## src/rtl/exec_seq_pkg.sv

```systemverilog
`default_nettype none
// ============================================================================
// Module      : exec_seq_pkg
// Description : Shared state encoding, default constants and width helper
//               for the execution sequencer.
// Revision    : 1.0 - initial release
// ============================================================================
package exec_seq_pkg;

    typedef enum logic [1:0] {
        S_RST  = 2'd0,
        S_HALT = 2'd1,
        S_RUN  = 2'd2,
        S_STEP = 2'd3
    } seq_state_t;

    localparam int DEB_CYCLES_DEF = 4;
    localparam int RST_HOLD_DEF   = 8;
    localparam int CNT_W_DEF      = 16;

    // Bits needed to hold every value 0..max_val inclusive.
    function automatic int cnt_width(input int max_val);
        return (max_val < 1) ? 1 : $clog2(max_val + 1);
    endfunction

endpackage
`default_nettype wire

```

## src/rtl/exec_sequencer_btn_debounce.sv

```systemverilog
`default_nettype none
// ============================================================================
// Module      : btn_debounce
// Description : Two-flop synchronizer, counting debouncer and rising-edge
//               press pulse for one raw push-button.
// Revision    : 1.0 - initial release
// ============================================================================
module btn_debounce
    import exec_seq_pkg::*;
#(
    parameter int DEB_CYCLES = DEB_CYCLES_DEF
) (
    input  logic clk,
    input  logic rst,
    input  logic i_btn,
    output logic o_press
);

    localparam int               CW         = cnt_width(DEB_CYCLES);
    localparam logic [CW-1:0]    C_DEB_LAST = CW'(DEB_CYCLES - 1);

    logic          sync1_q, sync1_d;
    logic          sync2_q, sync2_d;
    logic          level_q, level_d;
    logic          prev_q,  prev_d;
    logic          press_q, press_d;
    logic [CW-1:0] cnt_q,   cnt_d;

    always_comb begin
        sync1_d = i_btn;
        sync2_d = sync1_q;
        level_d = level_q;
        cnt_d   = '0;
        prev_d  = level_q;
        press_d = level_q & ~prev_q;
        // Any sample agreeing with the held level restarts the stability run.
        if (sync2_q != level_q) begin
            if (cnt_q == C_DEB_LAST) begin
                level_d = sync2_q;
            end else begin
                cnt_d = cnt_q + CW'(1);
            end
        end
    end

    always_ff @(posedge clk or posedge rst) begin
        if (rst) begin
            sync1_q <= 1'b0;
            sync2_q <= 1'b0;
            level_q <= 1'b0;
            prev_q  <= 1'b0;
            press_q <= 1'b0;
            cnt_q   <= '0;
        end else begin
            sync1_q <= sync1_d;
            sync2_q <= sync2_d;
            level_q <= level_d;
            prev_q  <= prev_d;
            press_q <= press_d;
            cnt_q   <= cnt_d;
        end
    end

    assign o_press = press_q;

endmodule
`default_nettype wire

```

## src/rtl/exec_sequencer.sv

```systemverilog
`default_nettype none
// ============================================================================
// Module      : exec_sequencer
// Description : Run/halt/step controller driving the datapath clock-enable,
//               reset sequencing and executed-cycle counter.
//               Macro SEQ_SINGLE_STEP_EN builds the single-step path.
// Revision    : 1.0 - initial release
// ============================================================================
module exec_sequencer
    import exec_seq_pkg::*;
#(
    parameter int DEB_CYCLES = DEB_CYCLES_DEF,
    parameter int RST_HOLD   = RST_HOLD_DEF,
    parameter int CNT_W      = CNT_W_DEF
) (
    input  logic             CLOCK,
    input  logic             RESET,
    input  logic             EXEC,
    input  logic             STEP,
    input  logic             HALT_REQ,
    output logic             CPU_EN,
    output logic             RES_SIG,
    output logic             RUNNING,
    output logic [CNT_W-1:0] CYC_CNT
);

    localparam int               HW          = cnt_width(RST_HOLD);
    localparam logic [HW-1:0]    C_HOLD_DONE = HW'(RST_HOLD);
    localparam logic [CNT_W-1:0] C_CYC_MAX   = '1;

    logic w_exec_p;
    logic w_step_p;

    btn_debounce #(.DEB_CYCLES(DEB_CYCLES)) u_exec_deb (
        .clk     (CLOCK),
        .rst     (RESET),
        .i_btn   (EXEC),
        .o_press (w_exec_p)
    );

`ifdef SEQ_SINGLE_STEP_EN
    btn_debounce #(.DEB_CYCLES(DEB_CYCLES)) u_step_deb (
        .clk     (CLOCK),
        .rst     (RESET),
        .i_btn   (STEP),
        .o_press (w_step_p)
    );
`else
    logic w_unused_step;
    assign w_unused_step = STEP;
    assign w_step_p      = 1'b0;
`endif

    seq_state_t       state_q, state_d;
    logic [HW-1:0]    hold_q,  hold_d;
    logic [CNT_W-1:0] cyc_q,   cyc_d;
    logic             cpu_en_q,  cpu_en_d;
    logic             running_q, running_d;
    logic             res_sig_q, res_sig_d;

    always_comb begin
        state_d = state_q;
        hold_d  = hold_q;
        cyc_d   = cyc_q;
        case (state_q)
            S_RST: begin
                if (hold_q == C_HOLD_DONE) begin
                    state_d = S_HALT;
                end else begin
                    hold_d = hold_q + HW'(1);
                end
            end
            S_HALT: begin
                if (w_exec_p) begin
                    state_d = S_RUN;
                end else if (w_step_p) begin
                    state_d = S_STEP;
                end
            end
            S_RUN: begin
                if (w_exec_p || HALT_REQ) begin
                    state_d = S_HALT;
                end
            end
            S_STEP: begin
                state_d = S_HALT;
            end
            default: begin
                state_d = S_RST;
            end
        endcase

        // Counts the enabled cycle that is ending at this edge.
        if (state_q == S_RST) begin
            cyc_d = '0;
        end else if (cpu_en_q && (cyc_q != C_CYC_MAX)) begin
            cyc_d = cyc_q + CNT_W'(1);
        end

        cpu_en_d  = (state_d == S_RUN) || (state_d == S_STEP);
        running_d = (state_d == S_RUN);
        res_sig_d = (state_d == S_RST);
    end

    always_ff @(posedge CLOCK or posedge RESET) begin
        if (RESET) begin
            state_q   <= S_RST;
            hold_q    <= '0;
            cyc_q     <= '0;
            cpu_en_q  <= 1'b0;
            running_q <= 1'b0;
            res_sig_q <= 1'b1;
        end else begin
            state_q   <= state_d;
            hold_q    <= hold_d;
            cyc_q     <= cyc_d;
            cpu_en_q  <= cpu_en_d;
            running_q <= running_d;
            res_sig_q <= res_sig_d;
        end
    end

    assign CPU_EN  = cpu_en_q;
    assign RUNNING = running_q;
    assign RES_SIG = res_sig_q;
    assign CYC_CNT = cyc_q;

endmodule
`default_nettype wire

```

## config.mk

```make
export PLATFORM = ihp-sg13g2
export DESIGN_NAME = exec_sequencer
export DESIGN_NICKNAME = d
export VERILOG_FILES = /design/src/rtl/exec_seq_pkg.sv /design/src/rtl/exec_sequencer_btn_debounce.sv /design/src/rtl/exec_sequencer.sv
export SDC_FILE = /design/constraint.sdc
export NUM_CORES = 1
export LEC_CHECK = 0
export BUFFER_PORTS_ARGS = -buffer_cell sg13g2_buf_4
export CORE_UTILIZATION = 55
export CTS_BUF_LIST = sg13g2_buf_16
export DETAILED_ROUTE_END_ITERATION = 6
export MAX_ROUTING_LAYER = Metal4
export PLACE_DENSITY_LB_ADDON = 0.1
export SYNTH_ARGS = -nofsm -noshare
export SYNTH_HDL_FRONTEND = slang
export SYNTH_SLANG_ARGS = --single-unit
```

## constraint.sdc

```tcl
create_clock -name CLOCK -period 1.5 [get_ports CLOCK]
set_input_delay 0.075 -clock CLOCK [delete_from_list [all_inputs] [get_ports CLOCK]]
set_output_delay 0.075 -clock CLOCK [all_outputs]
set_load 0.005 [all_outputs]
```

# After elaboration in Yosys (flattened, before gate mapping)
# Cells that the tools add are included.
# word_totals
reg_bits,33
input_bits,5
out_inout_bits,19
word_cells,43
# classes
add_sub_neg,3
n_eq_ne,9
n_mux,8
bitwise,3
reduce_logical,8
# ops
cell,n
$mux W16,2
$add A16 B1 Y16 const B,1
$ne A16 B16 Y1 const B,1
$eq A2 B2 Y1 const B,4
$pmux W2 S4,1
$mux W2,3
$mux W3,2
$add A4 B1 Y4 const B,1
$eq A4 B4 Y1 const B,1
$logic_not A2 Y1,2
$reduce_and A2 Y1,2
$add A3 B1 Y3 const B,1
$eq A3 B2 Y1 const B,1
$eq A2 B1 Y1 const B,1
$logic_or A1 B1 Y1,2
$not A1 Y1,2
$reduce_bool A2 Y1,1
$and A1 B1 Y1,1
$logic_and A1 B1 Y1,1
$ne A1 B1 Y1,1

# Longest topological paths before layout
# Gate-level depths: netlist of run 1.
# depth
word_depth,5
ltp_mapped,5
depth_no_buf,4

# Cells and area by module
# Synthesis of run 1 repeated with hierarchy kept, for this count alone.
# unflattened
hier_cells,158
hier_area_um2,2726.9
# by_module_without_submodules
module,n_inst,cells_each,area_per_inst_um2,seq_area_each_um2
exec_sequencer,1,139,2222.5,1126.7
btn_debounce,1,19,504.4,391.9

# Least setup slack after synthesis of run 1
# No wires, ideal clock.
# synth_path
kind,register -> register
start,register cpu_en_q (netlist: CPU_EN)
end,register cyc_q[13] (netlist: CYC_CNT[13])
setup_ps,126
arrival_time_ps,933
t_required_ps,1374
slack_ps,441
stages_incl_launch_ff,6
n_path_buf,1
synth_period_minus_slack_ps,1059
path_cell_list,dfrbpq_1 -> nand3_1 -> buf_2 -> nor4_2 -> and4_1 -> nor3_2
# synth_via
elab_chain_len,2
# synth_lines
element,line_no,text
start: declaration,exec_sequencer.sv:57,"logic cpu_en_q, cpu_en_d;"
start signal: assignment,exec_sequencer.sv:117,cpu_en_q <= cpu_en_d;
$logic_and A1 B1 Y1,exec_sequencer.sv:96,end else if (cpu_en_q && (cyc_q != C_CYC_MAX)) begin
$reduce_bool A2 Y1 (no source line),--,
end signal: assignment,exec_sequencer.sv:116,cyc_q <= cyc_d;
end: declaration,exec_sequencer.sv:56,"logic [CNT_W-1:0] cyc_q, cyc_d;"
# No other way between the ends.
# A chain may end at the register's enable or synchronous reset.

# Final worst setup path of run 1
# layout_path
start,register cyc_q[0] (netlist: CYC_CNT[0])
end,register cyc_q[13] (netlist: CYC_CNT[13])
# layout_via
elab_chain_len,3
word_cells_on_any_way,6
# layout_lines
element,line_no
$add A16 B1 Y16 / $ne A16 B16 Y1 (equally long branches),"exec_sequencer.sv:97, exec_sequencer.sv:96"
$mux W16 / $logic_and A1 B1 Y1 (equally long branches),exec_sequencer.sv:96
$mux W16 / $reduce_bool A2 Y1 (equally long branches),--
# Several ways; a longest one is shown, not always the timed one. The select of a mux whose other input is x is not followed.

==> results of run 1 <==
## flip-flops by register name, indices dropped and copies added, names as in the netlist
| name | count |
|---|---|
| RES_SIG | 1 |
| CPU_EN | 1 |
| CYC_CNT | 16 |
| u_exec_deb.sync1_q | 1 |
| u_exec_deb.prev_q | 1 |
| state_q | 1 |
| u_exec_deb.level_q | 1 |
| u_exec_deb.o_press | 1 |
| hold_q | 4 |
| u_exec_deb.sync2_q | 1 |
| u_exec_deb.cnt_q | 3 |
## cells in the final DEF (no fill, tap or decap), types with 4 or more instances in the layout
cell / n
buf_16: 9
a21oi_1: 9
and2_1: 4
buf_4: 22
nor2_1: 18
nand2_1: 9
nor3_1: 7
inv_1: 13
nand3_1: 5
xnor2_1: 6
dfrbpq_1: 31
nor4_1: 6
mux2_1: 4
buf_1: 9
## per-stage QoR
step	setup WS (ps)	hold WS (ps)	util [%]	cell area (µm²)
2_1_floorplan	441	107	-	2560
3_3_place_gp	339	167	66.9	2910
3_5_place_dp	307	168	66.9	2910
4_1_cts	275	125	76.8	3340
5_1_grt	117	125	76.8	3340
6_report	257	135	76.8	3340
## kinds of logic (layout without fill, tap and decap cells)
group                     count (synthesis)  in the layout  synth area share (%)
buffers and inverters                    16             54                  3.83
muxes                                     4              4                  2.84
and+or+nand+nor                          63             63                  23.3
DFF                                      31             31                  59.4
AOI/OAI and AO/OA                        18             18                  7.30
xor gates and xnor gates                  6              6                  3.40
## power groups by stage
stage	clock network [W]	registers, W	logic, W
global route	0.00121	0.00150	0.000417
finish	0.00116	0.00148	0.000373
detailed placement	0	0.00148	0.000370
floorplan	0	0.00146	0.000223
CTS	0.00117	0.00148	0.000379
global placement	0	0.00147	0.000352
## per-layer routing
| metal | vias to the layer above | share of wire (%) | GRT usage, % |
|---|---|---|---|
| Metal5 | - | 0 | - |
| Metal2 | 502 | 58 | 18.7 |
| Metal3 | 20 | 39 | 8.22 |
| Metal1 | 586 | - | - |
| Metal4 | 0 | 2.9 | 0.276 |
## area by class of cell
cell class	instances	area, µm²	share of cell area (%)
Multi-Input combinational cell	91	942	28.2
Inverter	12	65.3	1.96
Clock buffer	9	408	12.2
Clock inverter	1	5.44	0.163
Timing Repair Buffer	32	401	12.0
Sequential cell	31	1520	45.5
## worst max-delay path: cells and delay by family, from the launching register on
family,cells,cell delay [ps]
flops,1,230
simple gates,4,890
## final timing paths
path                               startpoint                 end  slack, ps  depth (start not counted)
setup / recovery                   CYC_CNT[0]         CYC_CNT[13]        260                          4
hold / removal                       HALT_REQ              CPU_EN        140                          3
setup reg to reg                   CYC_CNT[0]         CYC_CNT[13]        260                          4
hold reg to reg            u_exec_deb.sync1_q  u_exec_deb.sync2_q        200                          0
max in group asynchronous               RESET          CYC_CNT[8]        820                          4
min in group asynchronous               RESET           hold_q[1]        220                          2
==> impl_results.md, run 1 <==
* Total Nets Final at 182
* Ys Warns at 1
* Pint at 0.00242 W
* Routed Metal4 length at 125 µm
* Routed length on Metal2 at 2.52 mm
* Syn_area_per_cell at 18.5 µm²
* Core box area at 4350 µm²
* Clock latency on the worst-skew pair at 160 ps
* RSZ-0062 raised after global routing: no
* DR pass1 iterations at 4
* Boundary Pins at 24
* Gate Count Post-Synth at 138
* CTS Buf Count at 9
* Hold-fix buffers, CTS at 1
* HP Class: in2reg
* Sw frac at 19.7%
* Peak supply drop at 4530 µV
* Most common cell in the netlist: dfrbpq_1
* Sequential-to-total area share from yosys stat at 59.4%
* Chip height at 103 µm
* Worst path slowest cell: nor4_2
* Worst Tran Pin Value at 314 ps
* Yosys top cell by area: dfrbpq_1
* Diode count at 0
* # placed instances at 165
* Top cells by count, synth: dfrbpq_1 (31), nor2_1 (18), inv_1 (12)
* Via density at 6.30
* FF+latch count, synth at 31
* Count of cell types in the netlist at 25
* Clock buffer depth at 2
* Final worst-path cycle share at 82.8%
* Clk root buf: buf_16
* CTS tree: done
* Max cap viols at 0
* CP max FO at 7
* Startpoint types: flip-flop
* Fillers at 174
* Yosys top cell area share at 59.4%
* Net switching power at 0.000592 W
* Max transition margin at 87.5%
* Slowest stage delay, CP at 340 ps
* CP arrival at 1280 ps
* Setup bufs post-CTS at 0
* Synth area leaders: dfrbpq_1 (59%), nor2_1 (5.1%), xnor2_1 (3.4%), a21oi_1 (3.2%), mux2_1 (2.8%)
* Vias in the first global route at 1135
* Area grow syn2layout at 30.6%
* Detailed-route via count at 1108
* DRC Markers at 0
* DR WL Metal3 at 1.70 mm
* Clock Skew at 2.30 ps
* Post-Syn Nets at 143
* Post-layout min period at 1240 ps
* Die outline width at 103 µm
* Max-fanout violation count at 0
* GP Congestion at 0.595
* Critical Path RT at 1530 ps
* Clock network power share at 38.5%
* Leakage at 91.2 nW
* Reg clk slew, reported paths at 20 ps
* DP HPWL at 2.99 mm
* FP Rows at 17
* Sequential Power Share at 49.1%
* Total global-route track usage at 8.99%
* Critical path class: reg2reg
* Final setup viols at 0
* Final Hold Viols at 0
* CP cell instances: nand3_1 -> nor4_2 -> and4_1 -> nor3_2
* CTS resizes at 0
* Main synth FF type: dfrbpq_1
* Status: finished clean
* CTS H-tree lvls at 3
* Pin count of the biggest net entering global routing at 9
* Synth Cell Area at 2560 µm²
* Ratio of cells with drive above 1 in the final layout at 19.9%
* First-pass GRT wire length at 7.21 mm
* Final slew viol count at 0
* Starting density of the core at 58.8%
* Initial antenna violation count at 0
* CTS Sinks at 31
* GRT overflow at 0
* Post-route ant nets at 0
* # Taps at 0
* DIE AREA at 10700 µm²
* First DRT Iteration DRCs at 80
* WL per Instance at 24.7 µm
* Final Non-Filler Cells at 176
* Final wirelength at 4.35 mm
* Port bufs at 22
* F_max at 805 MHz
* Comb power frac at 12.4%
* Overall Power at 0.00301 W
* Setup TNS at 0 ps
* Crit. End Element: flip-flop
* PwrDens at 901 nW/µm²
Power figures use the tool's default switching activity.
==> run 2: changes to the inputs <==
- clock period: 1.5 -> 1.2 ns (I/O delays scaled with it)
==> run 2 against run 1 <==
Net effect: first-iteration DRC count grew 44%; register-to-register slack lost 140 ps; fmax grew 14%; power grew 25%; final cell count grew 8.0%; wire length shrank 0.35%; via count grew 4.9%; core utilization grew 2.8 points; highest routed layer unchanged.
==> impl_results.md, run 2 (synthesis gave the netlist of run 1 again) <==
* CTS Buf Count at 9
* Sw frac at 19.1%
* Final Hold Viols at 0
* CP Capture Point: CYC_CNT[10]
* Final wirelength at 4.33 mm
* GP Congestion at 0.595
* Metal3 Usage GRT at 8.83%
* DP HPWL at 3.18 mm
* Setup TNS at 0 ps
* Max transition margin at 90.1%
* Final worst-path cycle share at 90.6%
* # Taps at 0
* DR pass1 iterations at 4
* Comb power frac at 13.2%
* Post-route ant nets at 0
* Clock buffer depth at 2
* Clock network power share at 38.4%
* Crit. End Element: flip-flop
* Core box area at 4350 µm²
* Leakage at 85.2 nW
* CTS tree: done
* Post-layout min period at 1090 ps
* Critical path class: reg2reg
* DIE AREA at 10700 µm²
* Launch point of the worst reg-to-reg path: CYC_CNT[3]
* Chip height at 103 µm
* Vias in the first global route at 1160
* Initial antenna violation count at 0
* Register-to-register setup slack at 110 ps
* Worst Tran Pin Value at 248 ps
* CTS H-tree lvls at 3
* CP arrival at 1120 ps
* Commonest non-fill, non-tap cell in the layout: dfrbpq_1
* Final setup viols at 0
* Commonest non-fill, non-tap cells in the layout: dfrbpq_1 (31), buf_4 (23), buf_1 (21), nor2_1 (18), inv_1 (13)
* Pin count of the biggest net entering global routing at 9
* Clock Skew at 2.90 ps
* CP max FO at 6
* Critical Path RT at 1230 ps
* Status: finished clean
* Die outline width at 103 µm
* Total global-route track usage at 8.66%
* Max cap viols at 0
* Starting density of the core at 58.8%
* First DRT Iteration DRCs at 115
* Hold path depth at 3
* Hold Slack at 112 ps
* Metal2 global-route usage at 17.1%
* First-pass GRT wire length at 7.24 mm
* Reg-to-reg endpoint: CYC_CNT[10]
* Total Nets Final at 196
* Startpoint types: flip-flop
* Clk root buf: buf_16
* DRC Markers at 0
* Via density at 6.12
* HP Class: in2reg
* Final slew viol count at 0
* PwrDens at 1080 nW/µm²
* Port bufs at 22
* Pint at 0.00303 W
* R2R cell count at 5
* GRT overflow at 0
* Peak supply drop at 8550 µV
* Max-fanout violation count at 0
* CTS Sinks at 31
* Detailed-route via count at 1162
* Max reg flops at 16
* FP Rows at 17
* Crit. Startpoint: CYC_CNT[3]
* WL per Instance at 22.8 µm
* F_max at 920 MHz
* Reg clk slew, reported paths at 20 ps
* Boundary Pins at 24
* Fillers at 174
* Clock latency on the worst-skew pair at 160 ps
* Diode count at 0
* Metal4 Use GR at 0%
* Area grow syn2layout at 35.3%
* Net switching power at 0.000716 W
* Sequential Power Share at 48.5%
* Ratio of cells with drive above 1 in the final layout at 20.0%
* Top Usage Layer GRT: Metal2
-- run 2: changes by cell type in the layout (fill, tap and decap cells not counted), sizes merged --
cell  before  now
buf       40   54
-- run 2: power by group through the flow --
| stage | sequential (W) | clock (W) | combinational (W) |
|---|---|---|---|
| 6_report | 0.00182 | 0.00144 | 0.000493 |
| 5_1_grt | 0.00184 | 0.00150 | 0.000556 |
| 3_5_place_dp | 0.00183 | 0 | 0.000491 |
| 2_1_floorplan | 0.00182 | 0 | 0.000279 |
| 4_1_cts | 0.00182 | 0.00146 | 0.000501 |
| 3_3_place_gp | 0.00182 | 0 | 0.000475 |
-- run 2: worst min-delay path by stage --
stage             start                 end  slack, ps
2_1_floorplan      EXEC  u_exec_deb.sync1_q         90
3_3_place_gp       EXEC  u_exec_deb.sync1_q        150
3_5_place_dp       EXEC  u_exec_deb.sync1_q        150
4_1_cts        HALT_REQ              CPU_EN        100
5_1_grt        HALT_REQ              CPU_EN        120
6_report       HALT_REQ              CPU_EN        110
-- run 2: stage by stage --
stage | utilization [%] | setup slack (ps) | power [W] | cell area, µm² | std cells
floorplan | - | 141 | 0.00210 | 2560 | 138
CTS | 78.0 | 50.9 | 0.00378 | 3390 | 183
finish | 79.6 | 113 | 0.00375 | 3460 | 190
detailed placement | 68.1 | 59.9 | 0.00232 | 2960 | 172
global route | 79.6 | -8.17 | 0.00390 | 3460 | 190
global placement | 68.1 | 90.5 | 0.00229 | 2960 | 172
-- run 2: timing repair --
action,in CTS,in global routing
setup endpoints to repair,0,8
setup buffers,0,7
hold buffers,1,0
hold endpoints to repair,1,0
gates resized for setup,0,1
-- run 2: area by class of cell --
type / count / area (µm²) / area share (%)
clock buffers: 9 / 408 / 11.8
multi-input cells: 91 / 953 / 27.5
inverters: 12 / 65.3 / 1.89
clock inverters: 1 / 5.44 / 0.157
flip-flops and latches: 31 / 1520 / 43.9
repair buffers: 46 / 512 / 14.8
-- run 2: critical path, cell delays in order (launching register included) --
cell and delay [ps]:
dfrbpq_1 220, nand3_1 160, buf_1 160, or3_1 200, nor4_1 170, nor3_1 60
-- run 2: routing by layer --
layer   part of all wire [%]  wire, µm
Metal5                     0         0
Metal4                   4.0       174
Metal3                    41      1770
Metal2                    55      2390
==> run 3: changes to the inputs <==
- CORE_MARGIN: not set -> 20
- CORE_UTILIZATION: 55 -> 49
- CTS_BUF_LIST: sg13g2_buf_16 -> not set
- clock period: 1.2 -> 0.9 ns (I/O delays scaled with it)
==> run 3 against run 2 <==
Net effect: critical endpoint is now CYC_CNT[1]; die area is 18% higher; hold slack worse by 73 ps; the run now ends with negative setup slack unresolved; cell area is 5.9% higher; setup slack worse by 220 ps; via count is 12% higher; critical path depth is 1 higher; first-iteration DRC count is 39% lower; final cell count is 17% higher; combinational power is 76% higher; global-route usage is 0.48 points lower; fmax is 7.7% higher; sequential power is 32% higher; largest power group unchanged.
==> impl_results.md, run 3 (synthesis gave the netlist of run 1 again) <==
* Max cap viols at 0
* CTS H-tree lvls at 3
* Failing checks: negative setup slack
* Initial antenna violation count at 0
* Critical Path RT at 980 ps
* Diode count at 0
* Area grow syn2layout at 43.3%
* CP cell instances: nand4_1 -> nor3_2 -> buf_8 -> buf_1 -> a21oi_2 -> nor3_2
* Placed Area at 3230 µm²
* # Taps at 0
* Leakage at 105 nW
* Boundary Pins at 24
* DR WL Metal3 at 1.89 mm
* FP Rows at 18
* Sw frac at 22.3%
* Via density at 5.83
* Buf/Inv on CP at 2
* Pin count of the biggest net entering global routing at 9
* GRT overflow at 0
* Worst path slowest cell: nand4_1
* Overall Power at 0.00406 W
* DP HPWL at 3.56 mm
* Net switching power at 0.000905 W
* Pre-CTS WS at -135 ps
* Reg clk slew, reported paths at 40 ps
* Clock latency on the worst-skew pair at 220 ps
* WL per Instance at 22.6 µm
* Clock Skew at 6.23 ps
* Routed length on Metal2 at 2.93 mm
* Slack of the critical path at -109 ps
* HP Class: in2reg
* Status: complete, but fails checks
* Pint at 0.00316 W
* Post-layout min period at 1010 ps
* Core box area at 4900 µm²
* Final setup viols at 16
* Comb power frac at 21.4%
* DR pass1 iterations at 4
* Fillers at 200
* PwrDens at 1110 nW/µm²
* Clock buffer depth at 2
* DRC Markers at 0
* Die outline width at 112 µm
* Vias in the first global route at 1317
* Setup TNS at -1020 ps
* Cell mode on critical path: nor3_2
* Clk root buf: buf_4
* Final wirelength at 5.04 mm
* F_max at 991 MHz
* Worst Tran Pin Value at 216 ps
* Final worst-path cycle share at 112%
* Area of the multi-input gates at 1070 µm²
* Max-fanout violation count at 0
* Commonest non-fill, non-tap cells in the layout: buf_1 (40), buf_4 (35), dfrbpq_1 (26), nor2_1 (14), inv_1 (13)
* CP max FO at 5
* Peak supply drop at 7800 µV
* Detailed-route via count at 1300
* Final Hold Viols at 0
* DIE AREA at 12600 µm²
* Post-route ant nets at 0
* Chip height at 112 µm
* Sequential Power Share at 59.3%
* GP Congestion at 0.588
* Starting density of the core at 52.2%
* CTS tree: done
* Ratio of cells with drive above 1 in the final layout at 33.2%
* Total global-route track usage at 8.18%
* First DRT Iteration DRCs at 70
* Post-route cell area at 3670 µm²
* Routed Metal4 length at 228 µm
* CTS Sinks at 31
* RSZ-0062 raised after global routing: yes
* Final slew viol count at 0
* Total Nets Final at 223
* Slowest stage delay, CP at 220 ps
* Startpoint types: flip-flop
* Commonest non-fill, non-tap cell in the layout: buf_1
* Max reg flops at 16
* Max transition margin at 91.4%
* First-pass GRT wire length at 8.01 mm
* CP delay by family, top: simple AND/OR/NAND/NOR gates
* CP arrival at 1090 ps
* Port bufs at 22
* Crit. End Element: flip-flop
* CTS Buf Count at 9
* Sequential standard cell area at 1530 µm²
* Critical path class: reg2reg
* Clock network power share at 19.3%
run 3: path summary, 6_finish.rpt:
kind | start | endpoint | slack [ps] | cells after the start
max in group asynchronous | RESET | CYC_CNT[13] | 500 | 4
min | HALT_REQ | CPU_EN | 40 | 3
min in group asynchronous | RESET | hold_q[0] | 180 | 2
max | CYC_CNT[15] | CYC_CNT[1] | -110 | 6
max reg2reg | CYC_CNT[15] | CYC_CNT[1] | -110 | 6
min reg2reg | u_exec_deb.sync1_q | u_exec_deb.sync2_q | 200 | 0
run 3: per-stage QoR:
step	hold WS (ps)	cells	utilization, %
after CTS	34.7	218	73.2
final	39.5	223	74.8
after floorplan	77.2	138	-
after global placement	138	196	65.9
after detailed placement	138	196	65.9
after global routing	27.6	223	74.8
run 3: layout make-up:
cell class,instances,share of cell area [%]
Timing Repair Buffer,73,22.4
Clock buffer,15,4.75
Multi-Input combinational cell,91,29.2
Clock inverter,1,0.149
Inverter,12,1.78
Sequential cell,31,41.7
run 3: power groups by stage:
stage | logic [W] | clock network (W) | registers (W)
2_1_floorplan | 0.000372 | 0 | 0.00244
3_3_place_gp | 0.000796 | 0 | 0.00240
3_5_place_dp | 0.000823 | 0 | 0.00241
4_1_cts | 0.000854 | 0.000808 | 0.00239
5_1_grt | 0.000957 | 0.000866 | 0.00243
6_report | 0.000870 | 0.000783 | 0.00241
run 3: routing by layer:
layer	track usage (%)	share of wire, %	vias to the layer above
Metal1	-	-	669
Metal2	16.5	58	590
Metal3	8.05	37	41
Metal4	0	4.5	0
Metal5	-	0	-
run 3: tightest hold or removal path, cell delays in order:
cell and delay, ps:
buf_4 70, nor4_2 30, a21o_1 70
run 3: repair_timing:
item / CTS / global route
hold buffers: 1 / 0
endpoints found under the setup margin: 17 / 21
gates resized for setup: 18 / 7
setup buffers: 5 / 5
gates cloned: 0 / 0
hold endpoints to repair: 1 / 0
pin swaps: 13 / 14
